--- config.mk ---
export PLATFORM = ihp-sg13g2
export DESIGN_NAME = multicycle_controller
export DESIGN_NICKNAME = d
export VERILOG_FILES = /design/src/rtl/riscv_ctrl_pkg.sv /design/src/rtl/imm_src_decoder.sv /design/src/rtl/multicycle_controller.sv
export SDC_FILE = /design/constraint.sdc
export NUM_CORES = 1
export LEC_CHECK = 0
export BUFFER_PORTS_ARGS = -buffer_cell sg13g2_buf_4
export CAP_MARGIN = 10
export CELL_PAD_IN_SITES_DETAIL_PLACEMENT = 0
export CELL_PAD_IN_SITES_GLOBAL_PLACEMENT = 2
export CORE_MARGIN = 30
export CORE_UTILIZATION = 33
export DETAILED_ROUTE_END_ITERATION = 7
export PLACE_DENSITY = 0.83
export SYNTH_ARGS = -nofsm -noshare
export SYNTH_HDL_FRONTEND = slang
export SYNTH_HIERARCHICAL = 1
export SYNTH_SLANG_ARGS = --single-unit
export TNS_END_PERCENT = 100
--- constraint.sdc ---
create_clock -name clk -period 1.71 [get_ports clk]
set_clock_uncertainty 0.1 [all_clocks]
set_input_delay 0.2565 -clock clk [delete_from_list [all_inputs] [get_ports clk]]
set_output_delay 0.2565 -clock clk [all_outputs]
set_load 0.05 [all_outputs]
--- src/rtl/riscv_ctrl_pkg.sv ---
// ============================================================================
// Module   : riscv_ctrl_pkg
// Purpose  : Shared state, opcode and mux-select encodings for the multicycle
//            RV32I controller, plus the per-state Moore output table.
// Revision : 1.0 - initial release
// ============================================================================
`default_nettype none

package riscv_ctrl_pkg;

    typedef enum logic [3:0] {
        FETCH    = 4'd0,
        DECODE   = 4'd1,
        MEMADR   = 4'd2,
        MEMREAD  = 4'd3,
        MEMWB    = 4'd4,
        MEMWRITE = 4'd5,
        EXECR    = 4'd6,
        EXECI    = 4'd7,
        ALUWB    = 4'd8,
        BEQ      = 4'd9,
        JAL      = 4'd10,
        TRAP     = 4'd11
    } state_e;

    localparam logic [6:0] OP_LOAD   = 7'd3;
    localparam logic [6:0] OP_STORE  = 7'd35;
    localparam logic [6:0] OP_RTYPE  = 7'd51;
    localparam logic [6:0] OP_ITYPE  = 7'd19;
    localparam logic [6:0] OP_BRANCH = 7'd99;
    localparam logic [6:0] OP_JAL    = 7'd111;

    typedef enum logic [1:0] {
        RES_ALUOUT    = 2'b00,
        RES_DATA      = 2'b01,
        RES_ALURESULT = 2'b10
    } result_src_e;

    typedef enum logic [1:0] {
        SRCA_PC    = 2'b00,
        SRCA_OLDPC = 2'b01,
        SRCA_RS1   = 2'b10
    } alu_src_a_e;

    typedef enum logic [1:0] {
        SRCB_RS2  = 2'b00,
        SRCB_IMM  = 2'b01,
        SRCB_FOUR = 2'b10
    } alu_src_b_e;

    typedef enum logic [1:0] {
        ALUOP_ADD   = 2'b00,
        ALUOP_SUB   = 2'b01,
        ALUOP_FUNCT = 2'b10
    } alu_op_e;

    typedef enum logic [1:0] {
        IMM_I = 2'b00,
        IMM_S = 2'b01,
        IMM_B = 2'b10,
        IMM_J = 2'b11
    } imm_src_e;

    typedef struct packed {
        logic        adr_src;
        logic        mem_write;
        logic        reg_write;
        logic        branch;
        logic        pc_update;
        logic        fetch;
        result_src_e result_src;
        alu_src_a_e  alu_src_a;
        alu_src_b_e  alu_src_b;
        alu_op_e     alu_op;
    } ctrl_t;

    // Moore outputs of each state; FETCH enables are qualified by mem_ready later
    function automatic ctrl_t state_ctrl(input state_e s);
        ctrl_t c;
        c = '0;
        case (s)
            FETCH: begin
                c.fetch      = 1'b1;
                c.result_src = RES_ALURESULT;
                c.alu_src_b  = SRCB_FOUR;
            end
            DECODE: begin
                c.alu_src_a = SRCA_OLDPC;
                c.alu_src_b = SRCB_IMM;
            end
            MEMADR: begin
                c.alu_src_a = SRCA_RS1;
                c.alu_src_b = SRCB_IMM;
            end
            MEMREAD:  c.adr_src = 1'b1;
            MEMWRITE: begin
                c.adr_src   = 1'b1;
                c.mem_write = 1'b1;
            end
            MEMWB: begin
                c.result_src = RES_DATA;
                c.reg_write  = 1'b1;
            end
            EXECR: begin
                c.alu_src_a = SRCA_RS1;
                c.alu_op    = ALUOP_FUNCT;
            end
            EXECI: begin
                c.alu_src_a = SRCA_RS1;
                c.alu_src_b = SRCB_IMM;
                c.alu_op    = ALUOP_FUNCT;
            end
            ALUWB: c.reg_write = 1'b1;
            BEQ: begin
                c.alu_src_a = SRCA_RS1;
                c.alu_op    = ALUOP_SUB;
                c.branch    = 1'b1;
            end
            JAL: begin
                c.alu_src_a = SRCA_OLDPC;
                c.alu_src_b = SRCB_FOUR;
                c.pc_update = 1'b1;
            end
            default: c = '0;
        endcase
        return c;
    endfunction

endpackage

`default_nettype wire

--- src/rtl/imm_src_decoder.sv ---
// ============================================================================
// Module   : imm_src_decoder
// Purpose  : Combinational opcode to immediate-format select; unknown -> I.
// Revision : 1.0 - initial release
// ============================================================================
`default_nettype none

module imm_src_decoder
    import riscv_ctrl_pkg::*;
(
    input  logic [6:0] op,
    output logic [1:0] imm_src
);

    always_comb begin
        imm_src = IMM_I;
        case (op)
            OP_STORE:  imm_src = IMM_S;
            OP_BRANCH: imm_src = IMM_B;
            OP_JAL:    imm_src = IMM_J;
            default:   imm_src = IMM_I;
        endcase
    end

endmodule

`default_nettype wire

--- src/rtl/multicycle_controller.sv ---
// ============================================================================
// Module   : multicycle_controller
// Purpose  : Multicycle RV32I control FSM with memory-ready stalls.
//            Optional ILLEGAL_TRAP_EN macro routes unknown opcodes to TRAP.
// Revision : 1.0 - initial release
// ============================================================================
`default_nettype none

module multicycle_controller
    import riscv_ctrl_pkg::*;
#(
    parameter int STATE_W = 4
) (
    input  logic               clk,
    input  logic               reset,
    input  logic [6:0]         op,
    input  logic               zero,
    input  logic               mem_ready,
    output logic               PCWrite,
    output logic               AdrSrc,
    output logic               MemWrite,
    output logic               IRWrite,
    output logic [1:0]         ResultSrc,
    output logic [1:0]         ALUSrcA,
    output logic [1:0]         ALUSrcB,
    output logic [1:0]         ALUop,
    output logic [1:0]         ImmSrc,
    output logic               RegWrite,
    output logic               illegal,
    output logic [STATE_W-1:0] state
);

    state_e r_state;
    state_e w_next;
    ctrl_t  r_ctrl;

    always_comb begin
        w_next = FETCH;
        case (r_state)
            FETCH:    w_next = mem_ready ? DECODE : FETCH;
            DECODE: begin
                case (op)
                    OP_LOAD, OP_STORE: w_next = MEMADR;
                    OP_RTYPE:          w_next = EXECR;
                    OP_ITYPE:          w_next = EXECI;
                    OP_BRANCH:         w_next = BEQ;
                    OP_JAL:            w_next = JAL;
`ifdef ILLEGAL_TRAP_EN
                    default:           w_next = TRAP;
`else
                    default:           w_next = FETCH;
`endif
                endcase
            end
            MEMADR:   w_next = (op == OP_STORE) ? MEMWRITE : MEMREAD;
            MEMREAD:  w_next = mem_ready ? MEMWB : MEMREAD;
            MEMWRITE: w_next = mem_ready ? FETCH : MEMWRITE;
            MEMWB:    w_next = FETCH;
            EXECR:    w_next = ALUWB;
            EXECI:    w_next = ALUWB;
            JAL:      w_next = ALUWB;
            ALUWB:    w_next = FETCH;
            BEQ:      w_next = FETCH;
`ifdef ILLEGAL_TRAP_EN
            TRAP:     w_next = TRAP;
`endif
            default:  w_next = FETCH;
        endcase
    end

    // Moore outputs are registered from the next state so they line up with it
    always_ff @(posedge clk) begin
        if (reset) begin
            r_state <= FETCH;
            r_ctrl  <= state_ctrl(FETCH);
        end else begin
            r_state <= w_next;
            r_ctrl  <= state_ctrl(w_next);
        end
    end

    assign PCWrite   = ~reset & (r_ctrl.pc_update | (r_ctrl.fetch & mem_ready)
                                 | (r_ctrl.branch & zero));
    assign IRWrite   = ~reset & r_ctrl.fetch & mem_ready;
    assign MemWrite  = ~reset & r_ctrl.mem_write;
    assign RegWrite  = ~reset & r_ctrl.reg_write;
    assign AdrSrc    = r_ctrl.adr_src;
    assign ResultSrc = r_ctrl.result_src;
    assign ALUSrcA   = r_ctrl.alu_src_a;
    assign ALUSrcB   = r_ctrl.alu_src_b;
    assign ALUop     = r_ctrl.alu_op;
    assign state     = reset ? '0 : STATE_W'(r_state);

`ifdef ILLEGAL_TRAP_EN
    assign illegal = ~reset & (r_state == TRAP);
`else
    assign illegal = 1'b0;
`endif

    imm_src_decoder u_imm_src_decoder (
        .op      (op),
        .imm_src (ImmSrc)
    );

endmodule

`default_nettype wire

======== Word-level counts from Yosys, hierarchy flattened ========
Index checks and enable logic that the tools add are counted.
storage, ports and cells
  register bits after elaboration ......... 18
  bits in latches ......................... 0
  bits in writable memories ............... 0
  memory bits (read-only) ................. 0
  bits of input ports ..................... 11
  output and inout bits ................... 20
  word-level logic and storage cells ...... 73
  memories kept ........................... 0
operators by class
  $add $sub $neg .......................... 0
  multiply operators ...................... 0
  div/mod/pow operators ................... 0
  order comparisons ....................... 0
  equality and inequality tests ........... 23
  shift-type cells ........................ 0
  multiplexer cells ....................... 18
  bitwise gates (word level) .............. 10
  reductions and logical operators ........ 11
operators with widths
  operator                                        number
  == test 4 x 3 -> 1 bit (second input constant)  7
  one-hot mux 4 bit (6 select lines)              1
  one-hot mux 4 bit (5 select lines)              1
  == test 4 x 2 -> 1 bit (second input constant)  4
  == test 4 bit (second input constant)           4
  one-hot mux 2 bit (2 select lines)              4
  == test 7 x 6 -> 1 bit (second input constant)  2
  == test 7 bit (second input constant)           2
  OR reduction 2 bit                              6
  2-to-1 mux 3 bit                                3
  == test 4 x 1 -> 1 bit (second input constant)  2
  zero test 4 bit                                 2
  bitwise AND 1 bit                               7
  == test 7 x 2 -> 1 bit (second input constant)  1
  == test 7 x 5 -> 1 bit (second input constant)  1
  2-to-1 mux 1 bit                                7
  one-hot mux 2 bit (3 select lines)              1
  OR reduction 3 bit                              2
  2-to-1 mux 4 bit                                1
  OR reduction 4 bit                              1
  bitwise OR 1 bit                                2
  inverter 1 bit                                  1

======== Depth between registers and ports, before layout ========
  word-level depth ........................ 7
  gate-level depth with buffers ........... 7
  gate-level depth less buffers ........... 6

======== Cells and area by module ========
The synthesis kept the hierarchy.
modules (own cells, without submodules)
  module                 instances  cells an instance  area each (sq um)  seq. area each (sq um)
  multicycle_controller  1          117                1803.4             832.8
  imm_src_decoder        1          8                  78.0               0.0

======== Worst setup path before layout ========
No wires, ideal clock.
  path kind ............................... input to output
  from .................................... input reset
  to ...................................... output PCWrite
  arrival time ............................ 942 ps
  required time ........................... 1354 ps
  path slack .............................. 412 ps
  stages on the path ...................... 4
  buffers on the path ..................... 1
  cells stage by stage .................... buf_1 nor2b_1 and2_1 or2_1
on the way
  word-level cells in the longest chain between the ends .. 2
ends and longest elaborated chain
  element            line                         RTL
  start, declared    multicycle_controller.sv:15  input logic reset,
  inverter 1 bit     multicycle_controller.sv:82  assign PCWrite = ~reset & (r_ctrl.pc_update | (r_ctrl.fetch & mem_ready)
  bitwise AND 1 bit  multicycle_controller.sv:82
  end, declared      multicycle_controller.sv:19  output logic PCWrite,
Every way passes these cells.

======== Worst setup path after layout ========
  from .................................... register r_state[1]
  to ...................................... register r_ctrl[8] in the netlist's numbering
on the way
  word-level cells in the longest chain between the ends .. 5
  elaborated cells on any way between the ends .. 12
  classes of those cells .................. 7 x eq/ne; 2 x mux; 3 x reduce/logical
ends and longest elaborated chain
  element                                                  line                         RTL
  start, declared                                          multicycle_controller.sv:33  state_e r_state;
  start signal, assigned                                   multicycle_controller.sv:77  r_state <= w_next;
  == test 4 bit or == test 4 x 3 -> 1 bit (tied branches)  multicycle_controller.sv:39  case (r_state)
  OR reduction 3 bit (no source line)                      -
  one-hot mux 4 bit (6 select lines) (*)                   multicycle_controller.sv:39
  zero test 4 bit (*)                                      riscv_ctrl_pkg.sv:81         case (s)
  2-to-1 mux 1 bit (*)                                     riscv_ctrl_pkg.sv:81
  end signal, assigned                                     multicycle_controller.sv:75  r_ctrl <= state_ctrl(FETCH);
  end signal, assigned                                     multicycle_controller.sv:78  r_ctrl <= state_ctrl(w_next);
  end, declared                                            multicycle_controller.sv:35  ctrl_t r_ctrl;
Every way passes the cells marked *; elsewhere a longest branch is shown, timed or not.
A chain may end at the register's enable or synchronous reset.

==> results.toml <==
[clock_network]
hold_buffers = 0
clkSinkCount = 17
post_cts_resized = 0
cts.htree.levels = 2
clk_path_buf_depth = 2
postCtsSetupBuffers = 0
cts_tree = "done"
clk_pin_slew_ns = 0.04
clk_latency_ns = 0.18
cts-buffers-inserted = 5
root_buffer = "buf_4"

[power_and_ir_drop]
powerDensity_nw_per_um2 = 351.5
p_leak_uw = 0.1965
power_frac_comb = 0.106
pwr-share-clk = 0.245
switching_share = 0.1769
p_int_uw = 690.6
p_seq_frac = 0.649
power_switching_uw = 148.5
peakVddDrop_uv = 3404

[final_layout]
mostFrequentLayoutCell = "buf_4"
stdcell_count = 169
post_route_cells_drive_above_1_share = 0.2781
syn_to_final_growth_pct = 26.90
seqCellArea_um2 = 832.8
multi_input_area_um2 = 845.5
post-route-cell-area_um2 = 2388
final_util = 0.4440
layout_common_cells = "buf_4 (34), dfrbpq_1 (17), tiehi (17)"
diodes = 0
fill_cells = 347
final_nets = 179

[placed_design]
port_buffers = 29
place.gp.congestion = 0.4871
placed_area_um2 = 2299
dp_cells = 161
dp_hpwl_um = 3238

[worst_setup_path]
r2r_start = "r_state[1]"
slowest_delay_ns = 0.23
end_kind = "flip-flop"
crit_chain = "buf_1, or2_2, o21ai_1, a22oi_1, and2_1, nand3_1, nand2b_2"
r2r-end = "r_ctrl[8]"
cp_top_family = "simple AND/OR/NAND/NOR gates"
r2r_slack_ns = 0.41
rr_worst_depth = 7
crit_buf_inv = 1
cp_max_fo = 6
required_ns = 1.68
worstPathArrival_ns = 1.27
cp-start-kind = "flip-flop"
crit_slowest_cell = "dfrbpq_1"
worst-setup-path-type = "flip-flop to flip-flop"

[sta]
fin_hold_ws_ns = 0.1253
drv_fanout = 0
finalSetupTns_ns = 0
worstMarginPinSlew_ns = 0.2552
setup_viol = 0
fmax_mhz = 768.7
period_share = 0.7607
drv_slew = 0
hold_viol_final = 0
slew_headroom = 0.8982
post-route-min-period_ns = 1.301
rsz0062_at_grt = "no"

[synth]
synth_ff_type = "dfrbpq_1"
synth_comb_area_leader = "simple AND/OR/NAND/NOR gates"
yosys-mux-area-fraction = 0.01061
avgSynthCellArea_um2 = 15.05
synth-simple-area-share = 0.3269
yosys_warnings = 4
synth-xor-area-share = 0.007715
netlist_area_um2 = 1882
ys_seq_elements = 17
ys_seq_area_frac = 0.4426
synth_compound_area_frac = 0.1041
synth_cell_types = 32
synthCells = 125

[floorplanning]
die_h_um = 135.5
ios = 31
die_area_um2 = 18360
die_w_um = 135.5
tap_cells = 0
initial_core_util = 0.3499
core_um2 = 5378
rows = 19

[outcome]
outcome = "complete, no violations"

[drt]
drt_iter0_markers = 34
ant_nets = 0
wl_metal4_um = 17
drt-metal2-wl_um = 2057
drc = 0
vias = 866
wl_um = 3803
wl_per_cell_um = 22.50
vias_per_cell = 5.124
dr_wl_metal3_um = 1728
drt-pass1-iter-count = 3

[job]
max-cap-violations = 0

[grt]
grtUsageTotal = 0.03093
grt_max_degree = 9
grt_pass1_vias = 968
antenna_found_initial = 0
grt_overflow = 0
grt_pass1_wl_um = 6105

[worst_hold_path]
holdCritStartpoint = "reset"
holdCritPathClass = "input pin to flip-flop"
hold_depth = 2
hold_path_end = "AdrSrc"
[worst max path at each step]
| stage | end | slack, ns | from | cells past startpoint |
|---|---|---|---|---|
| floorplan | PCWrite | 0.41 | reset | 4 |
| global placement | AdrSrc | 0.35 | op[1] | 7 |
| detailed placement | AdrSrc | 0.35 | op[1] | 7 |
| CTS | AdrSrc | 0.39 | r_state[3] | 6 |
| global route | AdrSrc | 0.28 | r_state[0] | 6 |
| finish | r_ctrl[8] | 0.41 | r_state[1] | 7 |
[cells in the mapped netlist, types with 2 or more instances]
cell type,n,area share
nand3_1,5,0.024
a22oi_1,2,0.012
buf_1,11,0.042
or2_1,4,0.019
nand2_1,5,0.019
nand3b_1,4,0.027
nand2b_1,4,0.019
a21oi_1,8,0.039
and2_1,3,0.014
or2_2,2,0.012
nor4_1,4,0.023
nand2_2,2,0.012
nor2_1,16,0.062
nand2b_2,2,0.015
nor3_1,2,0.0096
o21ai_1,5,0.024
a21oi_2,3,0.023
or3_1,2,0.014
nor2b_1,7,0.034
dfrbpq_1,17,0.44
inv_1,6,0.017
[through the flow]
stage | total power [uW] | worst slack [ns]
after floorplan | 605.2 | 0.4118
after global placement | 639.4 | 0.3486
after detailed placement | 640.3 | 0.3460
after CTS | 849.7 | 0.3921
after global routing | 875.2 | 0.2766
final | 839.3 | 0.4091
[worst reg2reg max path, delay by kind of cell, from the launching register on]
kind                   cells  stage delay (ns)
buffers and inverters      1             0.15
AOI/OAI and AO/OA          2             0.23
DFF                        1             0.23
and+or+nand+nor            4             0.47
[power groups by stage]
stage / combinational [uW] / sequential [uW] / clock, uW
after floorplan: 55.9 / 549 / 0
after global placement: 89.0 / 550 / 0
after detailed placement: 89.9 / 550 / 0
after CTS: 90.3 / 544 / 215
after global routing: 98.1 / 545 / 233
final: 89.3 / 545 / 205
[final cells by class]
type                       instances  share of cell area
clock buffer                       5             0.03040
sequential                        17              0.3488
timing repair buffer              33              0.1884
clock inverter                     3            0.006839
inverter                           7             0.01672
multi-input combinational         86              0.3541
tie                               18             0.05471
[state kept, by name, indices dropped and copies added (netlist names)]
name and flops:
r_state 4, r_ctrl 5, ALUop 2, ResultSrc 1
AdrSrc 1, ALUSrcB 2, ALUSrcA 2
[cells by family (layout without fill, tap and decap cells)]
kind of cell / after synthesis / after routing
and+or+nand+nor: 65 / 65
buffers and inverters: 20 / 48
AOI/OAI and AO/OA: 19 / 19
DFF: 17 / 17
other: 2 / 18
xor gates and xnor gates: 1 / 1
muxes: 1 / 1
[metal layers]
layer | global-route usage | vias up | share of wire
Metal1 | - | 486 | -
Metal2 | 0.07801 | 378 | 0.54
Metal3 | 0.04891 | 2 | 0.45
Metal4 | 0 | 0 | 0.0045
Metal5 | 0 | - | 0
(Power assumes the default switching activity.)
